**config.mk**
```make
export PLATFORM = asap7
export DESIGN_NAME = imem_loader
export DESIGN_NICKNAME = d
export VERILOG_FILES = /design/src/rtl/imem_loader.sv
export SDC_FILE = /design/constraint.sdc
export NUM_CORES = 1
export LEC_CHECK = 0
export BUFFER_PORTS_ARGS = -buffer_cell BUFx2_ASAP7_75t_R
export CELL_PAD_IN_SITES_DETAIL_PLACEMENT = 1
export CELL_PAD_IN_SITES_GLOBAL_PLACEMENT = 1
export CORE_ASPECT_RATIO = 1.25
export CORE_MARGIN = 3
export CORE_UTILIZATION = 44
export CORNER = BC
export CTS_CLUSTER_SIZE = 14
export DETAILED_ROUTE_END_ITERATION = 8
export PLACE_DENSITY = 0.89
export SLEW_MARGIN = 20
export SYNTH_ARGS = -nofsm -noshare
export SYNTH_HDL_FRONTEND = slang
export SYNTH_SLANG_ARGS = --single-unit
```
**constraint.sdc**
```tcl
# times in ps, capacitances in fF
create_clock -name clk -period 280 [get_ports clk]
set_clock_uncertainty 10 [all_clocks]
set_input_delay 56 -clock clk [delete_from_list [all_inputs] [get_ports clk]]
set_output_delay 56 -clock clk [all_outputs]
set_load 10 [all_outputs]
```
**src/rtl/imem_loader.sv**
```systemverilog
// Instruction-memory loader: assembles a big-endian byte stream into 32-bit words
// and writes them sequentially until a terminator word or a full memory ends the session.
module imem_loader #(
  parameter int unsigned DEPTH  = 1024,
  parameter int unsigned ADDR_W = 10
) (
  input  logic              clk,
  input  logic              reset,
  input  logic              start,
  input  logic              in_valid,
  input  logic [7:0]        in_byte,
  output logic              in_ready,
  output logic              wr_en,
  output logic [ADDR_W-1:0] wr_addr,
  output logic [31:0]       wr_data,
  output logic              busy,
  output logic              done,
  output logic              halt_seen,
  output logic              overflow,
  output logic [ADDR_W:0]   word_count
);

  localparam int unsigned CNT_W     = ADDR_W + 1;
  localparam logic [31:0] TERM_WORD = 32'hFFFF_FFFF;

  typedef enum logic [1:0] {
    IDLE    = 2'd0,
    COLLECT = 2'd1,
    WRITE   = 2'd2,
    DONE    = 2'd3
  } state_t;

  state_t      state;
  logic [1:0]  byte_idx;
  logic [23:0] word_buf;

  // Session FSM; every output is a register updated alongside the state.
  always_ff @(posedge clk) begin
    if (reset) begin
      state      <= IDLE;
      byte_idx   <= 2'd0;
      word_buf   <= 24'd0;
      in_ready   <= 1'b0;
      wr_en      <= 1'b0;
      wr_addr    <= '0;
      wr_data    <= 32'd0;
      busy       <= 1'b0;
      done       <= 1'b0;
      halt_seen  <= 1'b0;
      overflow   <= 1'b0;
      word_count <= '0;
    end else begin
      case (state)
        IDLE, DONE: begin
          if (start) begin
            state      <= COLLECT;
            byte_idx   <= 2'd0;
            wr_addr    <= '0;
            word_count <= '0;
            halt_seen  <= 1'b0;
            overflow   <= 1'b0;
            done       <= 1'b0;
            busy       <= 1'b1;
            in_ready   <= 1'b1;
          end
        end

        COLLECT: begin
          if (in_valid && in_ready) begin
            byte_idx <= byte_idx + 2'd1;
            // The fourth byte completes the word straight into the write register.
            case (byte_idx)
              2'd0: word_buf[23:16] <= in_byte;
              2'd1: word_buf[15:8]  <= in_byte;
              2'd2: word_buf[7:0]   <= in_byte;
              default: begin
                wr_data  <= {word_buf, in_byte};
                wr_en    <= 1'b1;
                in_ready <= 1'b0;
                state    <= WRITE;
              end
            endcase
          end
        end

        WRITE: begin
          wr_en      <= 1'b0;
          word_count <= word_count + CNT_W'(1);
          // Terminator check wins over the full-memory check.
          if (wr_data == TERM_WORD) begin
            state     <= DONE;
            halt_seen <= 1'b1;
            done      <= 1'b1;
            busy      <= 1'b0;
          end else if (wr_addr == ADDR_W'(DEPTH - 1)) begin
            state    <= DONE;
            overflow <= 1'b1;
            done     <= 1'b1;
            busy     <= 1'b0;
          end else begin
            wr_addr  <= wr_addr + ADDR_W'(1);
            in_ready <= 1'b1;
            state    <= COLLECT;
          end
        end

        default: state <= IDLE;
      endcase
    end
  end

endmodule

```
Yosys cells after proc, flatten, opt, wreduce, memory -nomap -nowiden
Cells that the tools add are included.

Add/subtract/negate cells: 3. Bitwise operators: 1. Eq/ne operators: 15. Reductions and logical operators: 21. Mux-type cells: 35.

Operator list (number): 32-bit equality test, second input constant (1); 10-bit two-way mux (3); 3-bit AND reduction (9); 11-bit one-hot mux with 2 select lines (1); 10-bit one-hot mux with 2 select lines (1); 1-bit two-way mux (14); 2-bit two-way mux (7); 2-bit != test, second input constant (7); 11-bit by 1-bit adder with 11-bit output, second input constant (1); 11-bit two-way mux (1); 10-bit by 1-bit adder with 10-bit output, second input constant (1); 10-bit equality test, second input constant (1); 1-bit one-hot mux with 2 select lines (5); 4-bit AND reduction (2); 2-bit equality test, second input constant (3); 2-bit one-hot mux with 3 select lines (1); 2-bit nonzero test (3); 5-bit AND reduction (1); 2-bit by 1-bit equality test with 1-bit output, second input constant (2); 2-bit logical NOT (2); 2-bit one-hot mux with 2 select lines (1); 3-bit != test, second input constant (1); 1-bit one-hot mux with 3 select lines (1); 3-bit OR reduction (1); other kinds (5) (5).

Bits in registers: 87. Input port bits: 12. Word-level logic and storage cells: 89. Output and inout port bits: 59.

Longest topological paths before layout
Gate-level depths: netlist of run 1.

Depth after elaboration: 5. Mapped depth: 9. Depth with buffers taken out: 6.

Least setup slack after synthesis of run 1
Ideal clock, no wire load.

Kind: reg-to-reg. From: reg in_ready. To: reg word_buf[6]. Clock period less this slack: 230.7 ps. Cell stages (with the launch flop): 9. Buffers on the path: 2. Path slack: 49.3 ps. Arrival time: 205.5 ps. Data required time: 254.8 ps. Setup time: 15.2 ps. Path through: DFFHQNx1 -> INVx1 -> AND4x1 -> NAND2x1 -> OR2x2 -> BUFx4f -> BUFx3 -> NAND2x1 -> OA211x2.

Cells in the longest elaborated chain, start to end: 2.

RTL lines: start, declared (RTL line 12) `output logic in_ready,`; start signal, assigned (RTL line 43) `in_ready <= 1'b0;`; start signal, assigned (RTL line 64) `in_ready <= 1'b1;`; start signal, assigned (RTL line 79) `in_ready <= 1'b0;`; 1-bit logical AND (RTL line 69) `if (in_valid && in_ready) begin`; 3-bit AND reduction (no line); end signal, assigned (RTL line 75) `2'd2: word_buf[7:0] <= in_byte;`; end, declared (RTL line 35) `logic [23:0] word_buf;`.

Every way passes these cells. A chain may end at the register's enable or synchronous reset.

Worst setup path after layout of run 1
From: reg wr_addr[2]. To: reg wr_addr[5].

Cells in the longest elaborated chain, start to end: 4. Elaborated cells between the ends (all ways): 7. Those cells by class: add/sub: 1; eq/ne: 2; mux: 3; reduce/logical: 1.

RTL lines: start, declared (RTL line 14) `output logic [ADDR_W-1:0] wr_addr,`; start signal, assigned (RTL line 101) `wr_addr <= wr_addr + ADDR_W'(1);`; 10-bit by 1-bit adder with 10-bit output (RTL line 101); 10-bit two-way mux (RTL line 95) `end else if (wr_addr == ADDR_W'(DEPTH - 1)) begin`; 10-bit two-way mux (RTL line 90) `if (wr_data == TERM_WORD) begin`; 10-bit one-hot mux with 2 select lines (RTL line 53) `case (state)`.

Parallel ways exist; a longest one is shown, timed or not. The select of a mux whose other input is x is not followed.

==> results of run 1 <==
[sequential cells by signal (all words and copies together), names as in the netlist]
signal and flops:
busy 1, byte_idx 2, done 1, word_buf 24, halt_seen 1, wr_en 1, overflow 1, in_ready 1
state 2, wr_addr 10, word_count 11, wr_data 32
[kinds of logic after synthesis]
group,after synthesis,share of synthesized area
flops,87,0.467
buf+inv,92,0.0908
compound gates,96,0.197
simple gates,137,0.234
xor+xnor,2,0.00618
fa+ha+maj,2,0.00483
[cell usage after synthesis]
library cell	count	area share
AND2x4	1	0.0027
OA21x2	8	0.015
AND5x1	3	0.0064
OR2x2	13	0.021
NAND2x1	59	0.095
XNOR2x2	1	0.0030
BUFx3	5	0.0081
BUFx4f	2	0.0043
AO21x1	13	0.021
MAJx2	2	0.0048
AO32x1	5	0.011
BUFx6f	1	0.0027
OAI21x1	2	0.0043
BUFx2	14	0.019
OA211x2	63	0.14
OR3x1	15	0.024
DFFHQNx1	87	0.47
OR5x1	2	0.0043
INVx1	69	0.056
OR4x1	10	0.019
NOR3x2	1	0.0054
AND4x1	3	0.0056
AND3x1	14	0.023
AOI21x1	5	0.011
AND3x2	1	0.0019
NOR2x1	7	0.011
AND2x2	6	0.0097
AND4x2	1	0.0021
NOR3x1	1	0.0030
INVx3	1	0.0013
XNOR2x1	1	0.0032
[power groups by stage]
stage	clock [mW]	combinational, mW	sequential, mW
CTS	0.349	0.0912	0.483
global placement	0	0.0892	0.501
floorplan	0	0.0758	0.500
detailed placement	0	0.0908	0.501
global route	0.362	0.0950	0.483
finish	0.348	0.0910	0.482
[layout make-up]
cell class | count | area (um2) | share of cell area
Sequential cell | 87 | 25.4 | 0.404
Multi-Input combinational cell | 237 | 24.0 | 0.382
Timing Repair Buffer | 74 | 5.57 | 0.0887
Inverter | 70 | 3.09 | 0.0492
Tap cell | 90 | 2.62 | 0.0418
Clock buffer | 14 | 1.94 | 0.0309
Clock inverter | 2 | 0.190 | 0.00302
[final timing paths]
path                                 start          to  slack, ps  cells after the start
worst max-delay path            wr_addr[2]  wr_addr[5]         48                      6
worst max register to register  wr_addr[2]  wr_addr[5]         48                      6
worst min-delay path                 reset    overflow         12                      2
worst min register to register   halt_seen   halt_seen         34                      2
[critical path: cells and delay by family, from the launching register on]
family,cells,cell delay [ps]
AO/OA/AOI/OAI,3,76
flip-flops,1,49
AND/OR/NAND/NOR,3,86
[through the flow]
stage          setup slack (ps)  hold WS (ps)
2_1_floorplan              49.3          34.4
3_3_place_gp               39.5          33.6
3_5_place_dp               37.1          34.0
4_1_cts                    50.0          11.1
5_1_grt                    40.6          11.5
6_report                   47.8          12.3
[layer usage]
metal  global-route usage  wire length [um]  vias to the layer above
M1                      -                 -                     1528
M2                 0.0935               427                     2126
M3                  0.113               667                      212
M4                 0.0277               146                       59
M5                 0.0230                72                        0
M6                      0                 0                        0
M7                      0                 0                        -
==> flow_metrics.tcl, run 1 <==
set metrics [dict create \
    maxSlewHeadroom 0.683 \
    power_mw 0.922 \
    p_int_mw 0.689 \
    fmax_mhz 4310 \
    swShare 0.252 \
    grt_pass1_wl_mm 1.98 \
    cts.sinks 87 \
    ctsHoldBuffers 0 \
    routabilityCongestion 0.545 \
    cts_setup_buffers 0 \
    area_delta_synth_final_pct 15.6 \
    core_um2 120 \
    die_y_um 18.4 \
    route.detailed.drc 0 \
    placed_cell_area_um2 60.7 \
    synth_area_um2 54.3 \
    cts.clk_slew.worst_paths_ps 21 \
    grt_max_degree 58 \
    worst_ir_drop_vdd_mv 4.62 \
    cts_buffers 9 \
    seqPwrFrac 0.523 \
    grt_usage 0.0530 \
    cap_violations 0 \
    clock_power_share 0.378 \
    grt_pass1_vias 3854 \
    critical_path_arrival_ps 262 \
    start_util 0.452 \
    final_util 0.523 \
    wl_per_cell_um 2.29 \
    max_stage_delay_ps 49 \
    synth.distinct_cells 31 \
    drtIter0Drc 77 \
    rows 45 \
    rsz0062_at_grt "no" \
    synth-seq-area-share 0.467 \
    drive_gt1_frac 0.388 \
    syn_inst 416 \
    power_frac_comb 0.099 \
    overflow 0 \
    fin_crit_sh 0.829 \
    tns_ps 0 \
    cp.required_ps 310 \
    mostFrequentLayoutCells "DFFHQNx1 (87), BUFx2 (70), INVx1 (69)" \
    synth_warnings 1 \
    min_period_ps 232 \
    crit_path_end_kind "register" \
    worst_slew_pin_slew_ps 101 \
    fp.dieW_um 15.9 \
    viasPerCell 6.84 \
    clock_latency_ps 49 \
    dp_hpwl_mm 1.01 \
    setup_viol_count_final 0 \
    num-fill-cells 825 \
    hold_path_class "in2reg" \
    dr.pass1.iters 4 \
    num_vias 3925 \
    fin_nets 491 \
    wl_mm 1.31 \
    maxSlewViolCount 0 \
    ant_nets 0 \
    syn_area_per_cell_um2 0.131 \
    cts-resized-gates 0 \
    syn-num-nets 428 \
    p_leak_nw 41.2 \
    hold_viol 0 \
    clk_path_buf_depth 2 \
    antenna_cells 0 \
    powerDensity_mw_per_mm2 14700 \
    crit_path_start_kind "register" \
    p_sw_mw 0.233 \
    dieArea_um2 294 \
    outcome "finished, final reports clean" \
    stdcell_area_um2 62.8 \
    finalNonFillerCells 574 \
    root_buffer "BUFx4" \
    pin_count 71 \
    cp_cell_sequence "OR4x1 -> NOR3x1 -> AO21x1 -> AOI21x1 -> AND5x1 -> OA211x2" \
    worst_path_max_delay_cell "DFFHQNx1" \
    cts_tree "done" \
    path_class "reg2reg" \
    cp_max_fo 9 \
    layout_commonest_cell "DFFHQNx1" \
    numPortBuffers 70 \
    place_inst 558 \
    cts_htree_levels 3 \
    synth-seq-cells 87 \
]
No activity file was read; power rests on OpenSTA's default activity.
==> run 2: changes to the inputs <==
clock period = 230 ps   (was 280 ps; I/O delays follow)
==> flow_metrics.tcl, run 2 (synthesis results as in run 1) <==
set metrics [dict create \
    r2r_end "wr_addr[5]" \
    grt_usage 0.0528 \
    r2r-start "wr_addr[1]" \
    cp_max_fo 9 \
    overflow 0 \
    drtIter0Drc 152 \
    powerDensity_mw_per_mm2 18200 \
    crit_path_start "wr_addr[1]" \
    rows 45 \
    fin_nets 500 \
    ctsHoldBuffers 0 \
    drive_gt1_frac 0.402 \
    crit_path_start_kind "register" \
    numPortBuffers 70 \
    maxSlewViolCount 0 \
    tns_ps 0 \
    wl_per_cell_um 2.23 \
    r2r_slack_ps 10 \
    fin_crit_sh 0.956 \
    worst_slew_pin_slew_ps 63.8 \
    holdPathEnd "overflow" \
    dp_hpwl_mm 1.02 \
    critical_path_arrival_ps 251 \
    grt_pass1_wl_mm 2.00 \
    route.detailed.drc 0 \
    whs_ps 2.22 \
    area_delta_synth_final_pct 17.6 \
    wl_m2_um 437 \
    maxSlewHeadroom 0.801 \
    root_buffer "BUFx4" \
    wl_mm 1.30 \
    wl_m4_um 145 \
    crit_path_end_kind "register" \
    viasPerCell 6.68 \
    pin_count 71 \
    cp.required_ps 261 \
    num-fill-cells 848 \
    fmax_mhz 4550 \
    cp_cell_sequence "OR4x1 -> NOR3x1 -> AO21x1 -> AOI21x1 -> AND5x1 -> OA211x2" \
    fp.dieW_um 15.9 \
    hold_depth 2 \
    path_class "reg2reg" \
    layout_commonest_cell "DFFHQNx1" \
    num_vias 3897 \
    p_leak_nw 42.7 \
    setup_viol_count_final 0 \
    crit_buf_inv 0 \
    cap_violations 0 \
    max_stage_delay_ps 42 \
    cts_htree_levels 3 \
    cts_tree "done" \
    largest_reg_flops 32 \
    outcome "finished, final reports clean" \
    core_um2 120 \
    largestRegisters "wr_data x32, word_buf x24, word_count x11" \
    mostFrequentLayoutCells "DFFHQNx1 (87), BUFx2 (72), INVx1 (68)" \
    r2r_cells 6 \
    die_y_um 18.4 \
    dr.pass1.iters 4 \
    clk_path_buf_depth 2 \
    hold_path_class "in2reg" \
    grt_max_degree 45 \
    start_util 0.452 \
    cts-resized-gates 0 \
    hold_start "reset" \
    ant_nets 0 \
    clock_latency_ps 49 \
    min_period_ps 220 \
    cts_buffers 9 \
    dieArea_um2 294 \
    cts_setup_buffers 0 \
    antenna_cells 0 \
    dr_wl_m3_um 666 \
    worst_path_max_delay_cell "DFFHQNx1" \
    hold_viol 0 \
    rsz0062_at_grt "no" \
    critPathTopFamily "simple AND/OR/NAND/NOR gates" \
    top_register "wr_data" \
    grt_pass1_vias 3922 \
    cts.clk_slew.worst_paths_ps 20 \
    routabilityCongestion 0.540 \
    worst_ir_drop_vdd_mv 5.32 \
    cts.sinks 87 \
]
-- run 2: cell types whose count changed in the layout (fill, tap and decap cells not counted) --
cell / delta
INVx6: -1
BUFx4f: -3
BUFx6f: +1
BUFx2: +2
INVx2: +1
INVx1: -1
BUFx3: +8
BUFx24: +1
INVx5: +1
-- run 2: worst max-delay path by stage --
stage	slack, ps	cells past startpoint	end
final	10	6	wr_addr[5]
after global routing	4	6	wr_addr[5]
after CTS	9	6	wr_addr[5]
after detailed placement	8	6	wr_addr[5]
after global placement	11	8	word_count[10]
after floorplan	11	6	wr_addr[5]
-- run 2: final cells by class --
cell class / instances / area (um2) / area share
clock buffers: 14 / 2.17 / 0.0340
clock inverters: 2 / 0.175 / 0.00274
inverters: 70 / 3.11 / 0.0486
multi-input cells: 237 / 24.0 / 0.376
flip-flops and latches: 87 / 25.4 / 0.397
well taps: 90 / 2.62 / 0.0411
repair buffers: 83 / 6.42 / 0.100
-- run 2: stage by stage --
| stage | cells | util | total power, mW | area (um2) | setup slack, ps |
|---|---|---|---|---|---|
| after floorplan | 416 | - | 0.701 | 54.3 | 11.0 |
| after global placement | 567 | 0.512 | 0.724 | 61.5 | 11.4 |
| after detailed placement | 567 | 0.512 | 0.725 | 61.5 | 7.88 |
| after CTS | 583 | 0.532 | 1.16 | 63.9 | 9.43 |
| after global routing | 583 | 0.532 | 1.18 | 63.9 | 3.67 |
| final | 583 | 0.532 | 1.16 | 63.9 | 10.1 |
-- run 2: layer usage --
| metal | GRT usage | part of all wire | vias to the layer above |
|---|---|---|---|
| M1 | - | - | 1546 |
| M2 | 0.0941 | 0.34 | 2123 |
| M3 | 0.111 | 0.51 | 182 |
| M4 | 0.0349 | 0.11 | 46 |
| M5 | 0.0155 | 0.040 | 0 |
| M6 | 0 | 0 | 0 |
| M7 | 0 | 0 | - |
-- run 2: worst register-to-register path: stages, from the launching register on --
cell,delay [ps]
DFFHQNx1,42
OR4x1,24
NOR3x1,26
AO21x1,27
AOI21x1,30
AND5x1,35
OA211x2,20
-- run 2: where the power goes --
part	switching (mW)	leakage, nW	internal (mW)
Combinational	0.0696	26.3	0.0455
Clock	0.205	2.04	0.255
Sequential	0.00816	14.3	0.579
==> run 3: changes to the inputs <==
ABC_AREA = 1   (was default)
CORE_UTILIZATION = 45   (was 44)
PLACE_DENSITY = 0.9   (was 0.89)
==> flow_metrics.tcl, run 3 <==
set metrics [dict create \
    synth_warnings 1 \
    tns_ps 0 \
    r2r-start "state[0]" \
    maxSlewHeadroom 0.687 \
    num-fill-cells 984 \
    stdcell_area_um2 71.9 \
    routabilityCongestion 0.518 \
    die_y_um 19.3 \
    num_vias 4241 \
    crit_path_end_kind "register" \
    grt_max_degree 57 \
    p_sw_mw 0.313 \
    hold_path_class "in2reg" \
    synth_top_area_frac 0.396 \
    hold_depth 2 \
    critical_path_arrival_ps 257 \
    wl_per_cell_um 2.02 \
    overflow 0 \
    fin_nets 590 \
    syn_area_per_cell_um2 0.125 \
    dr.pass1.iters 4 \
    top_register "wr_data" \
    cts.clk_slew.worst_paths_ps 20 \
    power_frac_comb 0.121 \
    rsz0062_at_grt "no" \
    root_buffer "BUFx4" \
    core_um2 138 \
    area_delta_synth_final_pct 12.1 \
    grt_usage 0.0517 \
    clock_power_share 0.359 \
    cts_setup_buffers 0 \
    cp_max_fo 48 \
    worst_ir_drop_vdd_mv 6.08 \
    holdPathEnd "wr_data[7]" \
    powerDensity_mw_per_mm2 15900 \
    start_util 0.465 \
    cts.sinks 87 \
    cts_buffers 9 \
    synth-main-ff-cell "DFFHQNx1" \
    p_int_mw 0.826 \
    grt_pass1_vias 4261 \
    clock_latency_ps 49 \
    fp.dieW_um 16.7 \
    r2r_end "wr_data[6]" \
    syn-num-nets 524 \
    mostFrequentLayoutCells "INVx1 (100), NAND2x1 (90), DFFHQNx1 (87)" \
    dieArea_um2 323 \
    synth-seq-area-share 0.396 \
    largest_reg_flops 32 \
    numPortBuffers 70 \
    ant_nets 0 \
    synth-seq-cells 87 \
    route.detailed.drc 0 \
    seqPwrFrac 0.520 \
    wl_mm 1.37 \
    whs_ps 5.98 \
    hold_viol 0 \
    r2r_slack_ps 4 \
    worst_slew_pin_slew_ps 100 \
    maxSlewViolCount 0 \
    drtIter0Drc 119 \
    pin_count 71 \
    crit_path_start_kind "register" \
    synthArstFlopShare 0 \
    drive_gt1_frac 0.341 \
    hold_start "in_byte[7]" \
    layout_commonest_cell "INVx1" \
    largestRegisters "wr_data x32, word_buf x24, word_count x11" \
    yosysMostFrequentCell "INVx1" \
    rows 48 \
    p_leak_nw 45.5 \
    cap_violations 0 \
    path_class "reg2reg" \
    min_period_ps 226 \
    dp_hpwl_mm 1.10 \
    outcome "finished, final reports clean" \
    cts_tree "done" \
    synthTopCellsByArea "DFFHQNx1 (40%), NAND2x1 (12%), OA211x2 (11%)" \
    setup_viol_count_final 0 \
    swShare 0.275 \
    synth_common_cells "INVx1 (100), NAND2x1 (90), DFFHQNx1 (87)" \
    placed_cell_area_um2 69.8 \
    antenna_cells 0 \
    yosysTopAreaCell "DFFHQNx1" \
    cp.required_ps 261 \
    fin_crit_sh 0.983 \
    grt_pass1_wl_mm 2.16 \
    r2r_cells 6 \
    cts_htree_levels 3 \
    synth.distinct_cells 36 \
    clk_path_buf_depth 2 \
    syn_inst 512 \
    fmax_mhz 4420 \
    synth_area_um2 64.1 \
    viasPerCell 6.25 \
]
[run 3: cell types whose count changed after synthesis, moves of 10 or more]
| cell | change |
|---|---|
| OAI21x1 | +14 |
| OR2x2 | -12 |
| NAND2x1 | +31 |
| NOR2x1 | +27 |
| INVx1 | +31 |
| OR4x1 | -10 |
| AOI21x1 | +13 |
| OR3x1 | -15 |
[run 3: worst max path at each step]
stage / startpoint / end / slack, ps / depth (start not counted)
floorplan: wr_data[12] / wr_addr[8] / 12 / 9
global placement: wr_addr[0] / in_ready / 18 / 8
detailed placement: wr_addr[0] / in_ready / 14 / 8
CTS: wr_addr[0] / in_ready / 10 / 8
global route: wr_addr[0] / in_ready / 3 / 8
finish: state[0] / wr_data[6] / 4 / 6
[run 3: metrics by stage]
step	worst slack (ps)	instances	total power, mW	util
5_1_grt	2.55	679	1.16	0.521
2_1_floorplan	12.4	512	0.744	-
3_3_place_gp	17.7	662	0.751	0.506
4_1_cts	10.1	679	1.14	0.521
3_5_place_dp	13.8	662	0.754	0.506
6_report	3.90	679	1.14	0.521
[run 3: final cells by class]
cell class	count	area (um2)	share of cell area
Clock inverter	2	0.204	0.00284
Inverter	111	5.12	0.0712
Multi-Input combinational cell	287	30.2	0.421
Tap cell	96	2.80	0.0390
Clock buffer	14	1.82	0.0254
Sequential cell	87	25.4	0.353
Timing Repair Buffer	82	6.31	0.0879
[run 3: worst max-delay path: stages, from the launching register on]
cell	delay (ps)
DFFHQNx1	48
INVx2	10
NAND2x1	16
OR5x2	42
BUFx6f	21
NAND2x1	20
OA211x2	22
[run 3: cells by family after synthesis]
logic type	after synthesis	synth area share
AO/OA/AOI/OAI	113	0.205
XOR/XNOR	1	0.00250
buffers and inverters	138	0.133
flip-flops	87	0.396
AND/OR/NAND/NOR	173	0.264
[run 3: power by group through the flow]
stage	clock [mW]	combinational (mW)	sequential, mW
floorplan	0	0.130	0.614
global route	0.427	0.145	0.593
detailed placement	0	0.138	0.615
global placement	0	0.136	0.615
finish	0.409	0.138	0.592
CTS	0.410	0.139	0.592
[run 3: per-layer routing]
layer | vias up | wire, um | GRT usage | share of wire
M3 | 142 | 727 | 0.115 | 0.53
M7 | - | 0 | 0 | 0
M1 | 1744 | - | - | -
M4 | 45 | 126 | 0.0293 | 0.092
M5 | 0 | 27 | 0.00879 | 0.020
M2 | 2310 | 490 | 0.0962 | 0.36
M6 | 0 | 0 | 0 | 0
[run 3: what timing repair did]
item                      4_1_cts  5_1_grt
gates resized for setup         0        0
hold buffers                    1        0
hold endpoints to repair        1        0
